[src/rtl/mux_stream_n.sv]
// mux_stream_n: N-channel registered stream multiplexer with external or round-robin select
module mux_stream_n #(
  parameter int WIDTH  = 32,
  parameter int NUM_CH = 4,
  parameter int SEL_W  = 2,
  parameter int MODE   = 0
) (
  input  logic                    clk,
  input  logic                    rst_n,
  input  logic [NUM_CH*WIDTH-1:0] in_data,
  input  logic [NUM_CH-1:0]       in_valid,
  output logic [NUM_CH-1:0]       in_ready,
  input  logic [SEL_W-1:0]        sel,
  output logic [WIDTH-1:0]        out_data,
  output logic                    out_valid,
  input  logic                    out_ready,
  output logic [SEL_W-1:0]        out_ch,
  output logic                    err_sel
);
  logic [SEL_W-1:0]  ptr, gnt_idx;
  logic [SEL_W:0]    sum;
  logic [NUM_CH-1:0] rot;
  logic [WIDTH-1:0]  gnt_data;
  logic              gnt_any, space, load, sel_bad;
  assign space   = !out_valid || out_ready;
  assign load    = gnt_any && space && rst_n;
  assign sel_bad = {1'b0, sel} >= (SEL_W+1)'(NUM_CH);
  assign rot     = NUM_CH'({in_valid, in_valid} >> ptr);
  // grant: external select, or first valid channel at or after ptr (rot is in_valid rotated so ptr sits at bit 0)
  always_comb begin
    gnt_any = 1'b0;
    gnt_idx = '0;
    sum     = '0;
    if (MODE == 0) begin
      gnt_idx = sel;
      for (int i = 0; i < NUM_CH; i++)
        if (SEL_W'(i) == sel && in_valid[i]) gnt_any = 1'b1;
    end else begin
      for (int k = NUM_CH - 1; k >= 0; k--)
        if (rot[k]) begin
          gnt_any = 1'b1;
          sum     = {1'b0, ptr} + (SEL_W+1)'(k);
          gnt_idx = SEL_W'(sum >= (SEL_W+1)'(NUM_CH) ? sum - (SEL_W+1)'(NUM_CH) : sum);
        end
    end
  end
  // route the granted word and raise only the granted channel's ready
  always_comb begin
    gnt_data = '0;
    in_ready = '0;
    for (int i = 0; i < NUM_CH; i++)
      if (SEL_W'(i) == gnt_idx) begin
        gnt_data    = in_data[i*WIDTH +: WIDTH];
        in_ready[i] = load;
      end
  end
  // output register, sticky select error and round-robin pointer
  always_ff @(posedge clk or negedge rst_n)
    if (!rst_n) begin
      out_data  <= '0;
      out_ch    <= '0;
      out_valid <= 1'b0;
      err_sel   <= 1'b0;
      ptr       <= '0;
    end else begin
      if (load) begin
        out_data  <= gnt_data;
        out_ch    <= gnt_idx;
        out_valid <= 1'b1;
      end else if (out_ready) out_valid <= 1'b0;
      if (MODE == 0 && sel_bad && |in_valid) err_sel <= 1'b1;
      if (MODE == 1 && load) ptr <= gnt_idx == SEL_W'(NUM_CH - 1) ? '0 : gnt_idx + 1'b1;
    end
endmodule

[config.mk]
export PLATFORM = ihp-sg13g2
export DESIGN_NAME = mux_stream_n
export DESIGN_NICKNAME = d
export VERILOG_FILES = /design/src/rtl/mux_stream_n.sv
export SDC_FILE = /design/constraint.sdc
export NUM_CORES = 1
export LEC_CHECK = 0
export ABC_AREA = 1
export BUFFER_PORTS_ARGS = -buffer_cell sg13g2_buf_2
export CAP_MARGIN = 20
export CORE_MARGIN = 24
export CORE_UTILIZATION = 40
export CTS_CLUSTER_DIAMETER = 200
export DETAILED_ROUTE_END_ITERATION = 8
export HOLD_SLACK_MARGIN = 0.12
export PLACE_DENSITY = 0.78
export SYNTH_ARGS = -nofsm -noshare
export SYNTH_HDL_FRONTEND = slang
export SYNTH_SLANG_ARGS = --single-unit
[constraint.sdc]
create_clock -name clk -period 0.8 [get_ports clk]
set_input_delay 0.08 -clock clk [delete_from_list [all_inputs] [get_ports clk]]
set_output_delay 0.08 -clock clk [all_outputs]
set_load 0.05 [all_outputs]
# == Yosys cells after proc, flatten, opt, wreduce, memory -nomap -nowiden ==
# Index checks and enable logic that the tools add are counted.
# word_totals
inputBits,137
wordCells,30
output_inout_bits,40
reg_bits,35
# op_classes
eq_ne,3
muxes,14
reduce_logical,10
# ops
operator,count
$mux W32,4
$mux W1,10
$logic_and A1 B1 Y1,6
$eq A2 B2 Y1 const A,2
$eq A1 B2 Y1 const A,1
$logic_not A2 Y1,1
$reduce_bool A2 Y1,1
$logic_not A1 Y1,1
$logic_or A1 B1 Y1,1

# == Depth between registers and ports, before layout ==
# Gate-level depths: netlist of the first run.
# depth
depth_word,9
mapped_depth,11
mapped_depth_nobuf,8

# == Least setup slack after synthesis of the first run ==
# Ideal clock, no wire load.
# synth_path
path_type,flip-flop to output port
startpoint,register out_valid
endpoint,output port in_ready[2]
stages_incl_launch_ff,8
slack_ns,-0.334
path_buffers,1
t_arrival_ns,1.054
cell_sequence,dfrbpq_1 inv_1 nor2_1 nor2b_1 nor2b_1 buf_4 nand2_1 nor2_1
# synth_via
elab_chain_len,5
# synth_rtl
item,line_no,source
start: declaration,15,"output logic out_valid,"
start signal: assignment,62,out_valid <= 1'b0;
start signal: assignment,69,out_valid <= 1'b1;
start signal: assignment,70,end else if (out_ready) out_valid <= 1'b0;
$logic_not A1 Y1,25,assign space = !out_valid || out_ready;
$logic_or A1 B1 Y1,25,
$logic_and A1 B1 Y1 (2 in series),26,assign load = gnt_any && space && rst_n;
$mux W1,52,if (SEL_W'(i) == gnt_idx) begin
end: declaration,12,"output logic [NUM_CH-1:0] in_ready,"
# Every way passes these cells.

# == Final worst setup path of the first run ==
# Ends and elaborated chain as after synthesis.

==> results_dict.tcl, run 1 <==
set metrics [dict create \
    leakagePower_nw 248 \
    via_count 3002 \
    cts_buffer_depth 2 \
    wl_metal4_um 427 \
    grt_pass1_vias 3021 \
    slew_headroom 0.908 \
    cp_cell_sequence "inv_2 > nor2_2 > nor2b_2 > nor2b_2 > buf_2 > nand2_2 > nor2_2 > buf_8" \
    synth_area_um2 4180 \
    grt_first_pass_wirelength_um 22000 \
    maxCapViolations 0 \
    hold_path.class "in -> reg" \
    finalHoldViolCount 0 \
    grt_max_degree 9 \
    nets 695 \
    die_y_um 150 \
    io_pins 177 \
    slowest_delay_ns 0.19 \
    cp-end-kind "output port" \
    ys_warn_count 1 \
    vias_per_cell 5.35 \
    min_period_ns 1.08 \
    min_period_over_period 1.35 \
    clock_sinks 35 \
    fin_cells 561 \
    fin_worst_skew_ns 0.00515 \
    overflow 0 \
    wl_metal2_um 9250 \
    wl_metal3_um 6280 \
    path_class "reg -> out" \
    tightest_slew_ns 0.232 \
    dieArea_um2 22600 \
    fmax_ghz 0.927 \
    rsz0062_at_grt "yes" \
    holdPathStages 5 \
    firstDrtPassIters 4 \
    worstRegToRegCells 11 \
    status "complete, but fails checks" \
    clkTransAtPathRegs_ns 0.04 \
    area_growth_pct 68.4 \
    drt_drc_violations_left 0 \
    ys_ff_latch 35 \
    setup_ws_ns -0.279 \
    numCtsBuffers 9 \
    wl_per_cell_um 28.4 \
    routed_wl_um 16000 \
    final_area_um2 7030 \
    hpwl_um 13000 \
    violations "negative setup slack" \
    fin_util 0.703 \
    synth_nets 458 \
    drt-initial-drc-count 220 \
    dpl-instance-area_um2 6320 \
    grt_use_total 0.0904 \
    drv_fanout 0 \
    core-area_um2 10000 \
    ys_types 17 \
    path_buf_inv 3 \
    drive_above_1_share 0.513 \
    fillers 511 \
    fp.dieW_um 150 \
    drv_slew 0 \
    antenna_found_initial 0 \
    clk_latency_ns 0.22 \
    ant_nets 0 \
    cts_tree "built" \
    n_tap_cell 0 \
    synthCells 321 \
    crit_cells 8 \
    dp_cells 536 \
    initial_core_util 0.418 \
    ir_drop_mv 30.8 \
    required_ns 0.72 \
    setup_viol 39 \
    insertedDiodeCount 0 \
    cp-start-kind "flop" \
    cp_max_fo 2 \
    arrival_ns 1.00 \
    synth-seq-area-share 0.411 \
    place_congestion 0.584 \
    syn_area_per_cell_um2 13.0 \
    p_per_area_nw_per_um2 882 \
    critPathSlowestCell "dfrbpq_2" \
    h-tree-depth 3 \
    port_buffers 175 \
    rows 26 \
    cts-root-buf "buf_4" \
    critPathTopFamily "simple AND/OR/NAND/NOR gates" \
]
## stage by stage
step | TNS [ns] | power [mW] | hold WS [ns] | setup slack (ns)
finish | -6.42 | 6.21 | 0.139 | -0.279
global route | -8.34 | 6.45 | 0.126 | -0.352
CTS | -5.62 | 6.09 | 0.127 | -0.237
detailed placement | -8.63 | 5.12 | 0.277 | -0.202
global placement | -6.61 | 5.07 | 0.274 | -0.144
floorplan | -2.51 | 4.26 | 0.177 | -0.129
## placed cells by master, fill, tap and decap left out, drive strengths merged
cell / instances
a21oi: 32
a22oi: 32
buf: 258
dfrbpq: 35
inv: 10
nand2: 141
nand2b: 1
nand3: 3
nor2: 10
nor2b: 37
nor3: 1
tielo: 1
## where the power goes
| part | switching (mW) | internal (mW) | total [mW] |
|---|---|---|---|
| Combinational | 1.37 | 0.903 | 2.27 |
| Clock | 0.435 | 0.431 | 0.866 |
| Sequential | 0.161 | 2.91 | 3.07 |
| Total | 1.96 | 4.24 | 6.21 |
## synthesized netlist by cell type
library cell / instances / area share
tielo: 1 / 0.0017
nor2_2: 3 / 0.0078
nor2b_1: 37 / 0.080
buf_1: 13 / 0.023
dfrbpq_1: 35 / 0.41
nor2_1: 7 / 0.012
buf_8: 7 / 0.040
buf_4: 2 / 0.0070
nand3_1: 3 / 0.0065
nand2_1: 140 / 0.24
a22oi_1: 32 / 0.083
nor3_1: 1 / 0.0022
a21oi_1: 32 / 0.070
nand2b_1: 1 / 0.0022
inv_1: 5 / 0.0065
buf_2: 1 / 0.0022
nand2_2: 1 / 0.0026
## logic make-up after synthesis
group                  after synthesis  share of synthesized area
AO/OA/AOI/OAI                       64                      0.153
buffers and inverters               28                     0.0778
AND/OR/NAND/NOR                    193                      0.357
other                                1                    0.00174
flip-flops                          35                      0.411
## cell type report
type                    count  area (um2)  share of cell area
clock inverters             5        27.2             0.00387
inverters                   5        29.0             0.00413
repair buffers            249        2780               0.396
multi-input cells         257        2340               0.333
tie cells                   1        7.26             0.00103
clock buffers               9         131              0.0186
flip-flops and latches     35        1720               0.244
## worst paths after layout
path	slack, ns	to	start
max	-0.28	in_ready[2]	out_valid$_DFFE_PN0P_
min	0.14	out_data[10]$_DFFE_PN0P_	in_data[42]
max reg2reg	-0.18	out_data[3]$_DFFE_PN0P_	out_valid$_DFFE_PN0P_
min reg2reg	0.29	out_data[15]$_DFFE_PN0P_	out_data[15]$_DFFE_PN0P_
max in group asynchronous	0.06	out_data[29]$_DFFE_PN0P_	rst_n
min in group asynchronous	0.18	out_data[5]$_DFFE_PN0P_	rst_n
## tightest hold or removal path, delay by kind of cell
kind,cells,cell delay (ns)
buf+inv,1,0.05
compound gates,1,0.05
simple gates,3,0.12
## flip-flops by register name, indices dropped and copies added, names as in the netlist
signal	flops
out_data	32
out_ch	2
out_valid	1
## layer usage
layer	vias up	track usage	part of all wire
Metal2	1365	0.240	0.58
Metal5	-	0	0
Metal3	81	0.132	0.39
Metal1	1556	-	-
Metal4	0	0.00269	0.027
## timing repair
| action | 4_1_cts | 5_1_grt |
|---|---|---|
| pin swaps | 18 | 13 |
| gates resized for setup | 34 | 35 |
| hold buffers | 0 | 0 |
| setup buffers | 7 | 9 |
| endpoints found under the setup margin | 38 | 39 |
Power figures use the tool's default switching activity.
==> run 2: changes to the inputs <==
Settings changed: CORE_UTILIZATION 40 to 35, PLACE_DENSITY 0.78 to 0.7.
==> run 2 against run 1 <==
The flow still finishes with violations (negative setup slack). Via count up 1.0%. Fmax down 2.9%. Cell count up 3.4%. Core utilization down 7.7 points. Combinational power about the same. Register-to-register slack worse by 0.13 ns. Global-route usage down 0.52 points. Sequential share of layout area down 0.64 points. Clock power up 7.9%. First-iteration DRC count down 34%. Hold slack worse by 0.026 ns. Clock skew down 0.00071 ns. Critical endpoint is now out_data[19]$_DFFE_PN0P_. Largest cell class unchanged. Highest routed layer is now Metal5.
==> results_dict.tcl, run 2 (synthesized netlist as in run 1, its figures left out) <==
set metrics [dict create \
    min_from "out_ready" \
    p_clk_frac 0.150 \
    clkTransAtPathRegs_ns 0.04 \
    setup_viol 38 \
    min_period_ns 1.11 \
    cp_max_fo 8 \
    ir_drop_mv 12.0 \
    final_common_cell "buf_2" \
    largest_reg_flops 32 \
    critPathSlowestCell "dfrbpq_2" \
    path_class "reg -> reg" \
    wl_metal3_um 6590 \
    tightest_slew_ns 0.248 \
    wl_metal4_um 448 \
    drive_above_1_share 0.460 \
    cts-root-buf "buf_4" \
    drt-initial-drc-count 145 \
    fin_util 0.626 \
    initial_core_util 0.362 \
    place_congestion 0.590 \
    cp_cell_sequence "inv_2 > nor2_2 > nor2b_2 > nor2b_2 > buf_8 > buf_1 > buf_8 > buf_8 > buf_16 > buf_16 > nand2_1 > nand2_1" \
    layout_common_cells "buf_2, nand2_1, buf_1" \
    core-area_um2 11500 \
    fmax_ghz 0.900 \
    grt_first_pass_wirelength_um 22600 \
    hold_ws_ns 0.113 \
    reg.largest.list "out_data: 32 flops, out_ch: 2 flops, out_valid: 1 flops" \
    clock_sinks 35 \
    r2r_slack_ns -0.31 \
    p_comb_frac 0.361 \
    insertedDiodeCount 0 \
    io_pins 177 \
    h-tree-depth 3 \
    numCtsBuffers 9 \
    fin_cells 580 \
    routed_wl_um 15800 \
    drt_drc_violations_left 0 \
    fin_worst_skew_ns 0.00444 \
    drv_slew 0 \
    n_tap_cell 0 \
    cp-end-kind "flop" \
    drv_fanout 0 \
    cp-start-kind "flop" \
    p_per_area_nw_per_um2 862 \
    hold_path.class "in -> reg" \
    min_to "out_valid$_DFFE_PN0P_" \
    slew_headroom 0.901 \
    wl_metal2_um 8780 \
    overflow 0 \
    port_buffers 175 \
    cts_tree "built" \
    via_count 3032 \
    wl_per_cell_um 27.3 \
    required_ns 0.92 \
    startpoint "out_valid$_DFFE_PN0P_" \
    rsz0062_at_grt "yes" \
    holdPathStages 4 \
    fp.dieW_um 157 \
    finalHoldViolCount 0 \
    p_int_mw 4.28 \
    area_growth_pct 73.0 \
    slowest_delay_ns 0.19 \
    vias_per_cell 5.23 \
    grt_use_total 0.0852 \
    rr_endpoint "out_data[19]$_DFFE_PN0P_" \
    status "complete, but fails checks" \
    reg2reg_from "out_valid$_DFFE_PN0P_" \
    clk_latency_ns 0.24 \
    arrival_ns 1.23 \
    dp_cells 536 \
    grt_pass1_vias 3093 \
    power.switching_mw 1.94 \
    cts_buffer_depth 2 \
    min_period_over_period 1.39 \
    die_y_um 157 \
    dieArea_um2 24700 \
    hpwl_um 12700 \
    p_total_mw 6.22 \
    swShare 0.312 \
    setup_ws_ns -0.312 \
    worstRegToRegCells 12 \
    firstDrtPassIters 4 \
    leakagePower_nw 333 \
    antenna_found_initial 0 \
    cpMostUsedCell "buf_8" \
    rows 28 \
    seqPwrFrac 0.489 \
    largest-register "out_data" \
    ant_nets 0 \
    maxCapViolations 0 \
    nets 712 \
    violations "negative setup slack" \
    grt_max_degree 9 \
]
[run 2: cell count changes in the layout (fill, tap and decap cells not counted), moves of 2 or more]
cell | previous run | this run
nand2_1 | 89 | 111
nand2_2 | 52 | 30
dlygate4sd3_1 | 0 | 17
buf_8 | 25 | 28
buf_16 | 6 | 4
[run 2: worst max path at each step]
| stage | slack [ns] | endpoint |
|---|---|---|
| after global placement | -0.19 | out_data[26]$_DFFE_PN0P_ |
| after detailed placement | -0.22 | out_data[0]$_DFFE_PN0P_ |
| final | -0.31 | out_data[19]$_DFFE_PN0P_ |
| after floorplan | -0.13 | in_ready[2] |
| after global routing | -0.39 | out_data[10]$_DFFE_PN0P_ |
| after CTS | -0.28 | in_ready[2] |
[run 2: power by group through the flow]
stage                     clock (mW)  sequential, mW  combinational [mW]
after floorplan                    0            3.73               0.530
after global placement             0            3.06                2.02
after detailed placement           0            3.06                2.05
after CTS                      0.955            3.05                2.25
after global routing            1.04            3.08                2.40
final                          0.934            3.04                2.25
[run 2: per-stage QoR]
| step | cell area [um2] | worst slack, ns | TNS [ns] |
|---|---|---|---|
| 2_1_floorplan | 4280 | -0.129 | -2.51 |
| 3_3_place_gp | 6320 | -0.191 | -6.45 |
| 3_5_place_dp | 6320 | -0.224 | -7.15 |
| 4_1_cts | 7180 | -0.282 | -6.70 |
| 5_1_grt | 7220 | -0.394 | -11.20 |
| 6_report | 7220 | -0.312 | -8.46 |
[run 2: layout make-up]
| class | count | area, um2 |
|---|---|---|
| inverters | 5 | 29.0 |
| clock inverters | 5 | 27.2 |
| tie cells | 1 | 7.26 |
| repair buffers | 266 | 3040 |
| multi-input cells | 257 | 2260 |
| flip-flops and latches | 35 | 1720 |
| clock buffers | 11 | 145 |
| fillers | 620 | 4310 |
[run 2: timing repair]
action	4_1_cts	5_1_grt
setup buffers	11	1
setup endpoints to repair	39	39
pin swaps	3	0
hold endpoints to repair	14	2
hold buffers	16	1
resized for setup	44	3
[run 2: critical path: cells and delay by family (launching register included)]
family                 cells  cell delay [ns]
buffers and inverters      7             0.49
AND/OR/NAND/NOR            5             0.30
flip-flops                 1             0.19
[run 2: metal layers]
metal   share of wire  up-vias  global-route usage
Metal1              -     1591                   -
Metal3           0.42       93               0.124
Metal2           0.55     1346               0.229
Metal5        0.00044        -                   0
Metal4          0.028        2                   0
